[config.mk]
export PLATFORM = ihp-sg13g2
export DESIGN_NAME = obstacle_manager
export DESIGN_NICKNAME = d
export VERILOG_FILES = /design/src/rtl/obstacle_manager_pkg.sv /design/src/rtl/obstacle_slot.sv /design/src/rtl/obstacle_manager.sv
export SDC_FILE = /design/constraint.sdc
export NUM_CORES = 1
export LEC_CHECK = 0
export BUFFER_PORTS_ARGS = -buffer_cell sg13g2_buf_2
export CELL_PAD_IN_SITES_DETAIL_PLACEMENT = 1
export CELL_PAD_IN_SITES_GLOBAL_PLACEMENT = 1
export CORE_ASPECT_RATIO = 0.7
export CORE_MARGIN = 17
export CORE_UTILIZATION = 42
export CTS_BUF_LIST = sg13g2_buf_4
export CTS_CLUSTER_SIZE = 6
export DETAILED_ROUTE_END_ITERATION = 8
export GPL_TIMING_DRIVEN = 0
export PLACE_DENSITY = 0.73
export RECOVER_POWER = 25
export SETUP_SLACK_MARGIN = 0.4
export SLEW_MARGIN = 20
export SYNTH_ARGS = -nofsm -noshare
export SYNTH_HDL_FRONTEND = slang
export SYNTH_HIERARCHICAL = 1
export SYNTH_SLANG_ARGS = --single-unit
[constraint.sdc]
create_clock -name clk -period 4.55 [get_ports clk]
set_input_delay 0.91 -clock clk [delete_from_list [all_inputs] [get_ports clk]]
set_output_delay 0.91 -clock clk [all_outputs]
set_load 0.02 [all_outputs]
[src/rtl/obstacle_manager_pkg.sv]
// rtl/obstacle_manager_pkg.sv - game state encoding and default speed/gap constants
package obstacle_manager_pkg;

    typedef enum logic [1:0] {
        ST_IDLE   = 2'd0,
        ST_RUN    = 2'd1,
        ST_FROZEN = 2'd2
    } game_state_e;

    localparam int         DEF_MIN_GAP     = 40;
    localparam int         DEF_SPEED_MAX   = 3;
    localparam int         DEF_SPEED_TICKS = 600;
    localparam logic [1:0] SPEED_INIT      = 2'd1;

endpackage

[src/rtl/obstacle_slot.sv]
// rtl/obstacle_slot.sv - one obstacle slot: position, type and active flag
module obstacle_slot #(
    parameter int POS_W     = 9,
    parameter int TYPE_W    = 3,
    parameter int START_POS = 319
) (
    input  logic              clk,
    input  logic              rst,
    input  logic              init_i,
    input  logic              tick_i,
    input  logic              load_i,
    input  logic [1:0]        speed_i,
    input  logic [TYPE_W-1:0] type_i,
    output logic [POS_W-1:0]  pos_o,
    output logic [TYPE_W-1:0] type_o,
    output logic              valid_o
);

    localparam logic [POS_W-1:0] START = POS_W'(START_POS);

    logic [POS_W-1:0]  pos_q, pos_d;
    logic [TYPE_W-1:0] type_q, type_d;
    logic              valid_q, valid_d;
    logic [POS_W-1:0]  step;

    assign step = POS_W'(speed_i);

    // Compare before subtracting so the position never wraps below zero.
    always_comb begin
        pos_d   = pos_q;
        type_d  = type_q;
        valid_d = valid_q;
        if (init_i) begin
            pos_d   = START;
            type_d  = '0;
            valid_d = 1'b0;
        end else if (tick_i) begin
            if (load_i) begin
                pos_d   = START;
                type_d  = type_i;
                valid_d = 1'b1;
            end else if (valid_q) begin
                if (pos_q < step) begin
                    pos_d   = START;
                    valid_d = 1'b0;
                end else begin
                    pos_d = pos_q - step;
                end
            end
        end
    end

    always_ff @(posedge clk or posedge rst) begin
        if (rst) begin
            pos_q   <= START;
            type_q  <= '0;
            valid_q <= 1'b0;
        end else begin
            pos_q   <= pos_d;
            type_q  <= type_d;
            valid_q <= valid_d;
        end
    end

    assign pos_o   = pos_q;
    assign type_o  = type_q;
    assign valid_o = valid_q;

endmodule

[src/rtl/obstacle_manager.sv]
// rtl/obstacle_manager.sv - obstacle spawn/scroll manager with game-state FSM and speed ramp
module obstacle_manager
    import obstacle_manager_pkg::*;
#(
    parameter int N_OBS       = 2,
    parameter int POS_W       = 9,
    parameter int TYPE_W      = 3,
    parameter int START_POS   = 319,
    parameter int MIN_GAP     = DEF_MIN_GAP,
    parameter int SPEED_MAX   = DEF_SPEED_MAX,
    parameter int SPEED_TICKS = DEF_SPEED_TICKS
) (
    input  logic                    clk,
    input  logic                    rst,
    input  logic                    i_game_tick,
    input  logic                    i_game_start,
    input  logic                    i_game_over,
    input  logic [7:0]              i_rng,
    output logic [N_OBS*POS_W-1:0]  o_obs_pos,
    output logic [N_OBS*TYPE_W-1:0] o_obs_type,
    output logic [N_OBS-1:0]        o_obs_valid,
    output logic [1:0]              o_speed,
    output logic                    o_spawn_pulse
);

    localparam int               GAP_W     = $clog2(MIN_GAP + 16);
    localparam int               TICK_W    = $clog2(SPEED_TICKS + 1);
    localparam logic [GAP_W-1:0] GAP_INIT  = GAP_W'(MIN_GAP);
    localparam logic [TICK_W-1:0] TICK_LAST = TICK_W'(SPEED_TICKS - 1);
    localparam logic [1:0]       SPEED_TOP = 2'(SPEED_MAX);

    game_state_e       state_q, state_d;
    logic              enter_run, run_tick;
    logic [GAP_W-1:0]  gap_q, gap_d;
    logic [TICK_W-1:0] tick_q, tick_d;
    logic [1:0]        speed_q, speed_d;
    logic              spawn_q, spawn_d;
    logic [N_OBS-1:0]  spawn_sel;
    logic              free_found, spawn_ok;
    logic              rng_unused;

    assign rng_unused = ^i_rng;

    always_ff @(posedge clk or posedge rst) begin
        if (rst) state_q <= ST_IDLE;
        else     state_q <= state_d;
    end

    // A simultaneous start and game-over resolves as game-over.
    always_comb begin
        state_d = state_q;
        case (state_q)
            ST_IDLE:   if (i_game_start && !i_game_over) state_d = ST_RUN;
            ST_RUN:    if (i_game_over)                  state_d = ST_FROZEN;
            ST_FROZEN: if (i_game_start && !i_game_over) state_d = ST_RUN;
            default:   state_d = ST_IDLE;
        endcase
    end

    always_comb begin
        enter_run = (state_q != ST_RUN) && (state_d == ST_RUN);
        run_tick  = (state_q == ST_RUN) && (state_d == ST_RUN) && i_game_tick;
    end

    // Pick from the pre-tick valid flags, so a slot retiring this tick stays unavailable.
    always_comb begin
        spawn_sel  = '0;
        free_found = 1'b0;
        for (int k = 0; k < N_OBS; k++) begin
            if (!o_obs_valid[k] && !free_found) begin
                spawn_sel[k] = 1'b1;
                free_found   = 1'b1;
            end
        end
    end

    assign spawn_ok = run_tick && (gap_q == '0) && free_found;

    always_comb begin
        gap_d   = gap_q;
        tick_d  = tick_q;
        speed_d = speed_q;
        spawn_d = 1'b0;
        if (enter_run) begin
            gap_d   = GAP_INIT;
            tick_d  = '0;
            speed_d = SPEED_INIT;
        end else if (run_tick) begin
            spawn_d = spawn_ok;
            if (spawn_ok)          gap_d = GAP_W'(MIN_GAP + int'(i_rng[7:4]));
            else if (gap_q != '0)  gap_d = gap_q - GAP_W'(1);
            if (tick_q == TICK_LAST) begin
                tick_d = '0;
                if (speed_q != SPEED_TOP) speed_d = speed_q + 2'd1;
            end else begin
                tick_d = tick_q + TICK_W'(1);
            end
        end
    end

    always_ff @(posedge clk or posedge rst) begin
        if (rst) begin
            gap_q   <= GAP_INIT;
            tick_q  <= '0;
            speed_q <= SPEED_INIT;
            spawn_q <= 1'b0;
        end else begin
            gap_q   <= gap_d;
            tick_q  <= tick_d;
            speed_q <= speed_d;
            spawn_q <= spawn_d;
        end
    end

    for (genvar k = 0; k < N_OBS; k++) begin : g_slot
        obstacle_slot #(
            .POS_W     (POS_W),
            .TYPE_W    (TYPE_W),
            .START_POS (START_POS)
        ) u_slot (
            .clk     (clk),
            .rst     (rst),
            .init_i  (enter_run),
            .tick_i  (run_tick),
            .load_i  (spawn_ok && spawn_sel[k]),
            .speed_i (speed_q),
            .type_i  (i_rng[TYPE_W-1:0]),
            .pos_o   (o_obs_pos[k*POS_W +: POS_W]),
            .type_o  (o_obs_type[k*TYPE_W +: TYPE_W]),
            .valid_o (o_obs_valid[k])
        );
    end

    assign o_speed       = speed_q;
    assign o_spawn_pulse = spawn_q;

endmodule

* Word-level counts from Yosys, hierarchy flattened
Cells that the tools add are included.
** Cells by class
- Add/subtract/negate cells :: 6
- Order comparisons :: 2
- Equal/unequal tests :: 6
- Multiplexer cells :: 45
- Reductions and logical operators :: 29
** Operator list (count)
- 9-bit two-way mux :: 10
- 10-bit two-way mux :: 3
- 6-bit two-way mux :: 4
- 9-bit by 2-bit < comparator with 1-bit output :: 2
- 3-bit two-way mux :: 6
- 9-bit by 2-bit subtractor with 9-bit output :: 2
- 1-bit two-way mux :: 15
- 2-bit two-way mux :: 6
- 10-bit by 1-bit adder with 10-bit output, second input constant :: 1
- 10-bit equality test, second input constant :: 1
- 2-bit AND reduction :: 5
- 2-bit nonzero test :: 5
- 1-bit logical AND :: 9
- 3-bit nonzero test :: 3
- 6-bit by 4-bit adder with 6-bit output, first input constant :: 1
- 6-bit zero test :: 1
- 6-bit nonzero test :: 1
- 6-bit by 1-bit subtractor with 6-bit output, second input constant :: 1
- 2-bit by 1-bit equality test with 1-bit output, second input constant :: 2
- 2-bit one-hot mux with 2 select lines :: 1
- 3-bit AND reduction :: 1
- 2-bit by 1-bit adder with 2-bit output, second input constant :: 1
- 2-bit equality test, second input constant :: 1
- 1-bit zero test :: 2
- other kinds (4) :: 4
** Storage, ports and cells
- Register bits :: 47
- Bits of input ports :: 13
- Logic and storage cells :: 99

* Longest topological paths before layout
Gate-level depths: netlist of the first run.
- Depth in word-level cells :: 13
- Mapped depth :: 10
- Depth with buffers taken out :: 9

* Modules after synthesis
The synthesis of the first run kept the hierarchy.
** Modules (own cells, without submodules)
- obstacle_slot :: instances 2, cells each 86, area each 1313.6 µm², seq. area each 636.9 µm²
- obstacle_manager :: instances 1, cells each 131, area each 2059.3 µm², seq. area each 1028.8 µm²

* Worst setup path after synthesis of the first run
OpenSTA, ideal clock, no wires.
- Kind :: input to register
- From :: input port i_game_tick
- To :: register g_slot[1].u_slot.pos_q[5]
- Setup time :: 0.121 ns
- Arrival time :: 2.056 ns
- Required time :: 4.429 ns
- Path slack :: 2.373 ns
- Cell stages on the path :: 9
- Path buffers :: 0
- Path through :: nor2b_2 nand2_2 or2_1 nor3_1 o21ai_1 nand2b_1 nand4_1 xnor2_1 nor2_1
** Between the ends
- Cells in the longest elaborated chain, start to end :: 7
- Elaborated cells on any way between the ends :: 10
- Those cells by class :: mux: 3; reduce/logical: 7
** RTL lines
- start, declared :: line obstacle_manager.sv:15 : input logic i_game_tick,
- 1-bit logical AND (*) :: line obstacle_manager.sv:62 : run_tick = (state_q == ST_RUN) && (state_d == ST_RUN) && i_game_tick;
- 1-bit logical AND (2 in a row) :: line obstacle_manager.sv:77 : assign spawn_ok = run_tick && (gap_q == '0) && free_found;
- 1-bit logical AND :: line obstacle_manager.sv:125 : .load_i (spawn_ok && spawn_sel[k]),
- 9-bit two-way mux :: line obstacle_slot.sv:38 : if (load_i) begin
- 9-bit two-way mux :: line obstacle_slot.sv:37 : end else if (tick_i) begin
- 9-bit two-way mux :: line obstacle_slot.sv:33 : if (init_i) begin
- end signal, assigned :: line obstacle_slot.sv:59 : pos_q <= pos_d;
- end, declared :: line obstacle_slot.sv:21 : logic [POS_W-1:0] pos_q, pos_d;
Every way passes the cells marked *; elsewhere a longest branch is shown, timed or not. The select of a mux whose other input is x is not followed.
A chain may end at the register's enable or synchronous reset.

* Worst setup path after layout of the first run
- From :: input port i_game_over
- To :: register g_slot[1].u_slot.pos_q[7]
** Between the ends
- Cells in the longest elaborated chain, start to end :: 13
- Elaborated cells on any way between the ends :: 18
- Those cells by class :: eq/ne: 1; mux: 6; reduce/logical: 11
** RTL lines
- start, declared :: line obstacle_manager.sv:17 : input logic i_game_over,
- 1-bit zero test :: line obstacle_manager.sv:53, obstacle_manager.sv:55
- 1-bit logical AND :: line obstacle_manager.sv:53, obstacle_manager.sv:55
- 2-bit two-way mux :: line obstacle_manager.sv:53, obstacle_manager.sv:55
- 2-bit one-hot mux with 2 select lines (*) :: line obstacle_manager.sv:52 : case (state_q)
- 2-bit by 1-bit equality test with 1-bit output (*) :: line obstacle_manager.sv:61, obstacle_manager.sv:62
- 1-bit logical AND (2 in a row) :: line obstacle_manager.sv:62
- 1-bit logical AND (2 in a row) :: line obstacle_manager.sv:77
- 1-bit logical AND :: line obstacle_manager.sv:125
- 9-bit two-way mux :: line obstacle_slot.sv:38
- 9-bit two-way mux :: line obstacle_slot.sv:37
- 9-bit two-way mux :: line obstacle_slot.sv:33
Marked as above.

==> flow_summary.toml, run 1 <==
[status]
outcome = "completed"

[setup_path]
crit_top_cell = "nand2_1"
critPathSlowestCell = "nor3_1"
rr_worst_depth = 9
crit_type = "input pin to flip-flop"
r2r_start = "state_q[0]"
cp_max_fo = 8
cp.required_ns = 4.67
startpoint = "i_game_over"
endpoint_kind = "flip-flop"
reg2reg_to = "g_slot[1].u_slot/pos_o[7]"
cp_cell_sequence = "buf_1, nor2b_2, nand2_1, or2_1, nor3_1, o21ai_1, nand2b_1, nand2_1, nor4_2, a21o_1"
r2r_setup_slack_ns = 2.59
cp_slowest_stage_delay_ns = 0.34
worstSetupStartpointType = "input pin"
cp-endpoint = "g_slot[1].u_slot/pos_o[7]"
arrival_ns = 2.58

[die]
start_util = 0.448
die_w_um = 160
rows = 22
die_h_um = 122
io_pins = 42
taps = 0
core_area_mm2 = 0.0105
die-area_mm2 = 0.0196

[logic_synthesis]
synth_compound_area_frac = 0.108
ys_top_cells_by_area = "dfrbpq_1, nor2_1, nand2_1"
syn_nets = 316
synth_comb_area_leader = "simple AND/OR/NAND/NOR gates"
synthSimpleGateAreaFrac = 0.306
netlist.area_leader.share = 0.491
avgSynthCellArea_um2 = 15.5
synth_top_area_cell = "dfrbpq_1"
synth_cell_type_count = 30
synthFlopType = "dfrbpq_1"
synth_xor_xnor_area_share = 0.0496
seq_area_frac_synth = 0.491
synth_seq_cells = 47
synthMuxAreaShare = 0
netlist_area_mm2 = 0.00469
yosysWarnings = 5
synthCells = 303

[layout]
fillerInstances = 733
final_cell_mix = "dfrbpq_1, buf_2, nor2_1"
final_common_cell = "dfrbpq_1"
fin_nets = 381
drive_gt1_frac = 0.177
antenna_cells = 0
synthToLayoutAreaGrowth_pct = 12.6
postLayoutCellArea_mm2 = 0.00528
fin_util = 0.505

[clock_network]
cts_buffer_depth = 2
clock_sinks = 47
htreeDepth = 3
cts_resized = 0
hold_buffers = 0
cts_root_buf = "buf_4"
clkLatencyLatePin_ns = 0.23
path_clk_slew_ns = 0.05
cts_setup_buffers = 0
cts_buffers = 9
cts_tree = "done"

[sta]
hold_viol_final = 0
tightest_slew_ns = 0.398
clock_skew_ns = 0.00553
fin_tns_setup_ns = 0
setup_viol = 0
fin_crit_sh = 0.542
rsz0062_at_grt = "false"
drv_fanout = 0
finalCriticalPeriod_ns = 2.47
fmaxAchievable_mhz = 405
final_max_slew_viol_count = 0
slew_headroom = 0.841

[global_route]
metal3_usage = 0.122
grtUsagemetal4 = 0
grt.overflow.total = 0
gr-usage-all-layers = 0.0693
antenna_found_initial = 0
busiest_layer = "Metal2"
first_global_vias = 2480
grt_pass1_wl_mm = 15.3
use_metal2 = 0.160
grt_max_degree = 9

[place]
hpwl_mm = 7.49
place_area_mm2 = 0.00515
place.gp.congestion = 0.473
io_buffer_count = 40

[drt]
drt_iter0_markers = 92
postRouteAntennaNets = 0
via_per_inst = 6.19
vias = 2272
drt_pass1_iterations = 4
wl_mm = 9.46
remaining_drc_errors = 0
drt-wirelength-per-cell_um = 25.8

[pwr]
ir_drop_v = 0.00154
powerDensity_mw_per_mm2 = 174
p_leak_uw = 0.311
finalPower_uw = 918

[flow_run]
maxCapViolCount = 0

[hold_path]
hp-class = "flip-flop to flip-flop"
-- sequential cells by signal (all words and copies together) (netlist names) --
signal,count
g_slot.u_slot/pos_o,18
tick_q,10
g_slot.u_slot/type_o,6
gap_q,6
g_slot.u_slot/valid_o,2
o_speed,2
state_q,2
o_spawn_pulse,1
-- worst min path at each step --
stage	cells after the start	endpoint	slack, ns	from
3_3_place_gp	2	g_slot[1].u_slot/type_o[2]	0.27	g_slot[1].u_slot/type_o[2]
3_5_place_dp	2	g_slot[1].u_slot/type_o[2]	0.28	g_slot[1].u_slot/type_o[2]
2_1_floorplan	1	gap_q[3]	0.26	gap_q[3]
5_1_grt	1	gap_q[3]	0.31	gap_q[3]
4_1_cts	2	g_slot[1].u_slot/type_o[2]	0.29	g_slot[1].u_slot/type_o[2]
6_report	2	g_slot[1].u_slot/type_o[2]	0.28	g_slot[1].u_slot/type_o[2]
-- layer usage --
layer | vias up | wire (um)
Metal4 | 0 | 49
Metal2 | 1050 | 4640
Metal3 | 17 | 4780
Metal1 | 1205 | -
Metal5 | - | 0
-- cells in the mapped netlist (all sizes together) (9+ instances only) --
library cell	count
dfrbpq	47
nand2b	13
nor3	12
nand2	32
o21ai	21
inv	30
nor2	33
nand4	12
nand3	19
nor4	9
xnor2	11
a21oi	23
-- cell type report --
cell class / count / area, um^2 / share of cell area
Sequential cell: 47 / 2300 / 0.436
Multi-Input combinational cell: 222 / 2170 / 0.411
Timing Repair Buffer: 54 / 459 / 0.0870
Inverter: 30 / 178 / 0.0337
Clock buffer: 9 / 131 / 0.0248
Buffer: 4 / 32.7 / 0.00619
Clock inverter: 1 / 5.44 / 0.00103
-- critical path: cells and delay by family --
kind,cells,cell delay [ns]
compound gates,2,0.28
buf+inv,1,0.12
simple gates,7,1.28
-- stage by stage --
step | setup WS (ns) | hold slack [ns] | cells
global route | 1.89 | 0.312 | 367
detailed placement | 2.00 | 0.278 | 357
global placement | 2.04 | 0.273 | 343
CTS | 2.24 | 0.291 | 367
floorplan | 2.37 | 0.259 | 303
finish | 2.08 | 0.285 | 367
-- power breakdown --
group          switching, uW  internal (uW)
Sequential              18.2            612
Clock                   88.8           73.4
Combinational           79.4           46.0
Total                    186            731
-- cell families after synthesis --
logic type / count (synthesis)
buf+inv: 34
xor+xnor: 16
compound gates: 52
simple gates: 154
flops: 47
Power figures use the tool's default switching activity.
==> run 2: changes to the inputs <==
- clock period: 4.55 -> 2.3 ns (I/O delays scaled with it)
==> run 2 against run 1 <==
Power is 98% higher. Worst setup slack worse by 1.6 ns. Count of clock-buffer cells in the layout stayed put. Largest power group unchanged. Flip-flop and latch count stayed put. Critical endpoint is now g_slot[1].u_slot/pos_o[2]. Non-clock buffer count is 2 higher.
==> flow_summary.toml, run 2 (same netlist as run 1, synthesis figures left out) <==
[clock_network]
clock_sinks = 47
cts_root_buf = "buf_4"
cts_buffers = 9
path_clk_slew_ns = 0.05
cts_tree = "done"
htreeDepth = 3
cts_buffer_depth = 2
clkLatencyLatePin_ns = 0.23

[sta]
setup_viol = 0
setup_ws_ns = 0.489
finalCriticalPeriod_ns = 1.81
final_max_slew_viol_count = 0
clock_skew_ns = 0.00538
slew_headroom = 0.870
tightest_slew_ns = 0.326
rsz0062_at_grt = "false"
fmaxAchievable_mhz = 552
hold_viol_final = 0
drv_fanout = 0
fin_crit_sh = 0.787
fin_tns_setup_ns = 0

[layout]
drive_gt1_frac = 0.192
fillerInstances = 729
antenna_cells = 0
final_cell_mix = "dfrbpq_1, buf_2, nand2_1, nor2_1, inv_1"
fin_nets = 383
final_common_cell = "dfrbpq_1"
largest_reg_flops = 18
synthToLayoutAreaGrowth_pct = 13.4

[drt]
wl_mm = 9.52
drt-wirelength-per-cell_um = 25.8
via_per_inst = 6.13
remaining_drc_errors = 0
metal3WireLength_mm = 4.79
wl_metal2_mm = 4.67
drt_pass1_iterations = 4
drt_iter0_markers = 99
postRouteAntennaNets = 0
dr_wl_metal4_um = 52
vias = 2262

[die]
start_util = 0.448
io_pins = 42
rows = 22
die-area_mm2 = 0.0196
taps = 0
die_w_um = 160
die_h_um = 122
core_area_mm2 = 0.0105

[global_route]
gr-usage-all-layers = 0.0692
antenna_found_initial = 0
grt.overflow.total = 0
grt_max_degree = 9
grt_pass1_wl_mm = 15.3
first_global_vias = 2477

[setup_path]
cp.required_ns = 2.40
endpoint_kind = "flip-flop"
critPathSlowestCell = "nor2b_1"
crit_type = "flip-flop to flip-flop"
rr_worst_depth = 8
cp_cell_sequence = "nor2b_1, nand2_2, or2_1, nor3_2, o21ai_1, nor2b_1, nor2_1, nor2_1"
cp_slowest_stage_delay_ns = 0.23
worstSetupStartpointType = "flip-flop"
cp_max_fo = 8
arrival_ns = 1.92
r2r_setup_slack_ns = 0.49

[pwr]
p_leak_uw = 0.310
powerDensity_mw_per_mm2 = 342
ir_drop_v = 0.00305

[place]
hpwl_mm = 7.49
place.gp.congestion = 0.473
io_buffer_count = 40
post-place-ws_ns = 0.203

[hold_path]
hp-class = "flip-flop to flip-flop"
holdPathStages = 2

[status]
outcome = "completed"

[flow_run]
maxCapViolCount = 0
==> run 2: layer usage <==
metal   up-vias  track usage  share of wire
Metal3       14        0.122           0.50
Metal1     1210            -              -
Metal4        0            0         0.0055
Metal5        -            0              0
Metal2     1038        0.160           0.49
==> run 2: metrics by stage <==
step	cells	hold WS, ns	power (uW)	instance area, um^2	util
after CTS	367	0.291	1840	5290	0.506
after floorplan	303	0.259	1410	4690	-
final	369	0.286	1820	5310	0.508
after detailed placement	357	0.278	1510	5150	0.493
after global routing	369	0.312	1890	5310	0.508
after global placement	343	0.273	1500	5050	0.483
==> run 2: power by group <==
part | switching (uW) | total [uW] | internal (uW)
combinational | 157 | 248 | 91.1
clock | 175 | 321 | 145
sequential | 36.1 | 1250 | 1210
total | 368 | 1820 | 1450
==> run 2: path summary, 6_finish.rpt <==
| kind | from | to |
|---|---|---|
| setup / recovery | state_q[0] | g_slot[1].u_slot/pos_o[2] |
| min in group asynchronous | rst | g_slot[0].u_slot/type_o[1] |
| max in group asynchronous | rst | o_speed[1] |
| hold reg to reg | g_slot[1].u_slot/type_o[2] | g_slot[1].u_slot/type_o[2] |
| hold / removal | g_slot[1].u_slot/type_o[2] | g_slot[1].u_slot/type_o[2] |
| setup reg to reg | state_q[0] | g_slot[1].u_slot/pos_o[2] |
==> run 2: critical path: cells and delay by family, from the launching register on <==
kind,cells,cell delay (ns)
simple gates,7,1.33
compound gates,1,0.14
flops,1,0.22
==> run 2: layout make-up <==
cell class,count,area [um^2],share of cell area
inverter,30,178,0.0335
multi-input combinational,222,2180,0.411
buffer,4,32.7,0.00615
clock inverter,1,5.44,0.00102
clock buffer,9,131,0.0246
sequential,47,2300,0.433
timing repair buffer,56,479,0.0902
==> run 2: timing repair <==
action / CTS / global route
setup endpoints to repair: 1 / 15
endpoints found under the hold margin: 0 / 0
hold buffers: 0 / 0
pin swaps: 0 / 1
setup buffers: 0 / 2
resized for setup: 1 / 3
==> run 3: changes to the inputs <==
- clock period: 2.3 -> 1.8 ns (I/O delays scaled with it)
==> run 3 against run 2 <==
Wire length increased by 7.0%. First-iteration DRC count decreased by 9.1%. Sequential power increased by 27%. Non-clock buffer count increased by 32. Via count increased by 8.1%. Clock skew about the same. Core utilization increased by 5.2 points. Final area increased by 10%. Register-to-register slack got worse by 0.12 ns. Clock power increased by 30%. Die area unchanged. Global-route usage increased by 0.51 points.
==> flow_summary.toml, run 3 (same netlist as run 1, synthesis figures left out) <==
[drt]
postRouteAntennaNets = 0
wl_mm = 10.2
drt-wirelength-per-cell_um = 25.4
metal3WireLength_mm = 4.57
vias = 2445
wl_metal2_mm = 5.45
via_per_inst = 6.10
dr_wl_metal4_um = 168
drt_iter0_markers = 90
drt_pass1_iterations = 4
remaining_drc_errors = 0

[clock_network]
cts_root_buf = "buf_4"
cts_tree = "done"
clock_sinks = 47
path_clk_slew_ns = 0.05
cts_buffer_depth = 2
cts_buffers = 9
htreeDepth = 3
clkLatencyLatePin_ns = 0.23

[sta]
fin_crit_sh = 0.795
fin_tns_setup_ns = 0
holdWs_ns = 0.286
setup_viol = 0
drv_fanout = 0
rsz0062_at_grt = "true"
finalCriticalPeriod_ns = 1.43
setup_ws_ns = 0.368
clock_skew_ns = 0.00573
fmaxAchievable_mhz = 698
final_max_slew_viol_count = 0
tightest_slew_ns = 0.260
slew_headroom = 0.896
hold_viol_final = 0

[pwr]
ir_drop_v = 0.00518
powerDensity_mw_per_mm2 = 406
p_leak_uw = 0.279

[layout]
antenna_cells = 0
final_common_cell = "dfrbpq_1"
stdcell_count = 401
synthToLayoutAreaGrowth_pct = 25.0
largest_reg_flops = 18
fin_nets = 415
final_cell_mix = "dfrbpq_1, buf_2, buf_1"
drive_gt1_frac = 0.257

[place]
post-place-ws_ns = -0.256
place.gp.congestion = 0.481
io_buffer_count = 40
hpwl_mm = 7.37
dp_cells = 357

[setup_path]
worstSetupStartpointType = "flip-flop"
cp.required_ns = 1.92
startpoint = "state_q[0]"
r2r_start = "state_q[0]"
rr_worst_depth = 12
arrival_ns = 1.55
reg2reg_to = "g_slot[1].u_slot/pos_o[3]"
cp-endpoint = "g_slot[1].u_slot/pos_o[3]"
r2r_setup_slack_ns = 0.37
endpoint_kind = "flip-flop"
crit_type = "flip-flop to flip-flop"
cp_max_fo = 8

[die]
core_area_mm2 = 0.0105
start_util = 0.448
die_h_um = 122
taps = 0
rows = 22
io_pins = 42
die_w_um = 160
die-area_mm2 = 0.0196

[status]
outcome = "completed"

[global_route]
gr-usage-all-layers = 0.0743
grt.overflow.total = 0
first_global_vias = 2591
grt_pass1_wl_mm = 16.6
antenna_found_initial = 0
grt_max_degree = 9

[flow_run]
maxCapViolCount = 0

[hold_path]
hp-class = "flip-flop to flip-flop"
worstHoldStart = "g_slot[1].u_slot/type_o[2]"
## run 3: report_power, final
group,internal [uW],switching [uW],total (uW)
clock,186,231,417
sequential,1550,45.7,1590
combinational,154,215,370
total,1890,492,2380
## run 3: what timing repair did
item | in CTS | in global routing
gates cloned | 0 | 0
hold buffers | 0 | 0
pin swaps | 16 | 18
setup endpoints to repair | 27 | 26
gates resized for setup | 32 | 14
setup buffers | 21 | 13
## run 3: through the flow
step                      utilization  total power, uW  area, um^2
final                           0.560             2380        5860
after global routing            0.560             2480        5860
after CTS                       0.545             2390        5700
after detailed placement        0.494             1930        5170
after global placement          0.485             1910        5070
after floorplan                     -             1800        4710
## run 3: routing by layer
| layer | GRT usage | share of wire |
|---|---|---|
| Metal5 | 0 | 0 |
| Metal4 | 0.000982 | 0.016 |
| Metal3 | 0.118 | 0.45 |
| Metal2 | 0.189 | 0.53 |
## run 3: worst max-delay path: stages, from the launching register on
cell and delay, ns:
dfrbpq_1 0.21, nand2b_1 0.11, or2_1 0.13, buf_8 0.09
inv_8 0.03, buf_16 0.06, buf_1 0.10, buf_4 0.13
nand2b_2 0.13, buf_1 0.09, nand3_1 0.09, xnor2_1 0.11
nor2_1 0.05
## run 3: cell type report
cell class                 count  area, um^2
clock buffer                   9         131
inverter                      30         189
multi-input combinational    222        2260
fill                         711        4600
sequential                    47        2310
clock inverter                 1        5.44
timing repair buffer          88         846
buffer                         4         122
## run 3: worst min path at each step
stage,endpoint,slack [ns],depth (start not counted)
2_1_floorplan,gap_q[3],0.26,1
3_3_place_gp,g_slot[1].u_slot/type_o[2],0.27,2
3_5_place_dp,g_slot[1].u_slot/type_o[2],0.28,2
4_1_cts,g_slot[1].u_slot/type_o[2],0.29,2
5_1_grt,g_slot[1].u_slot/type_o[2],0.29,3
6_report,g_slot[1].u_slot/type_o[2],0.29,2
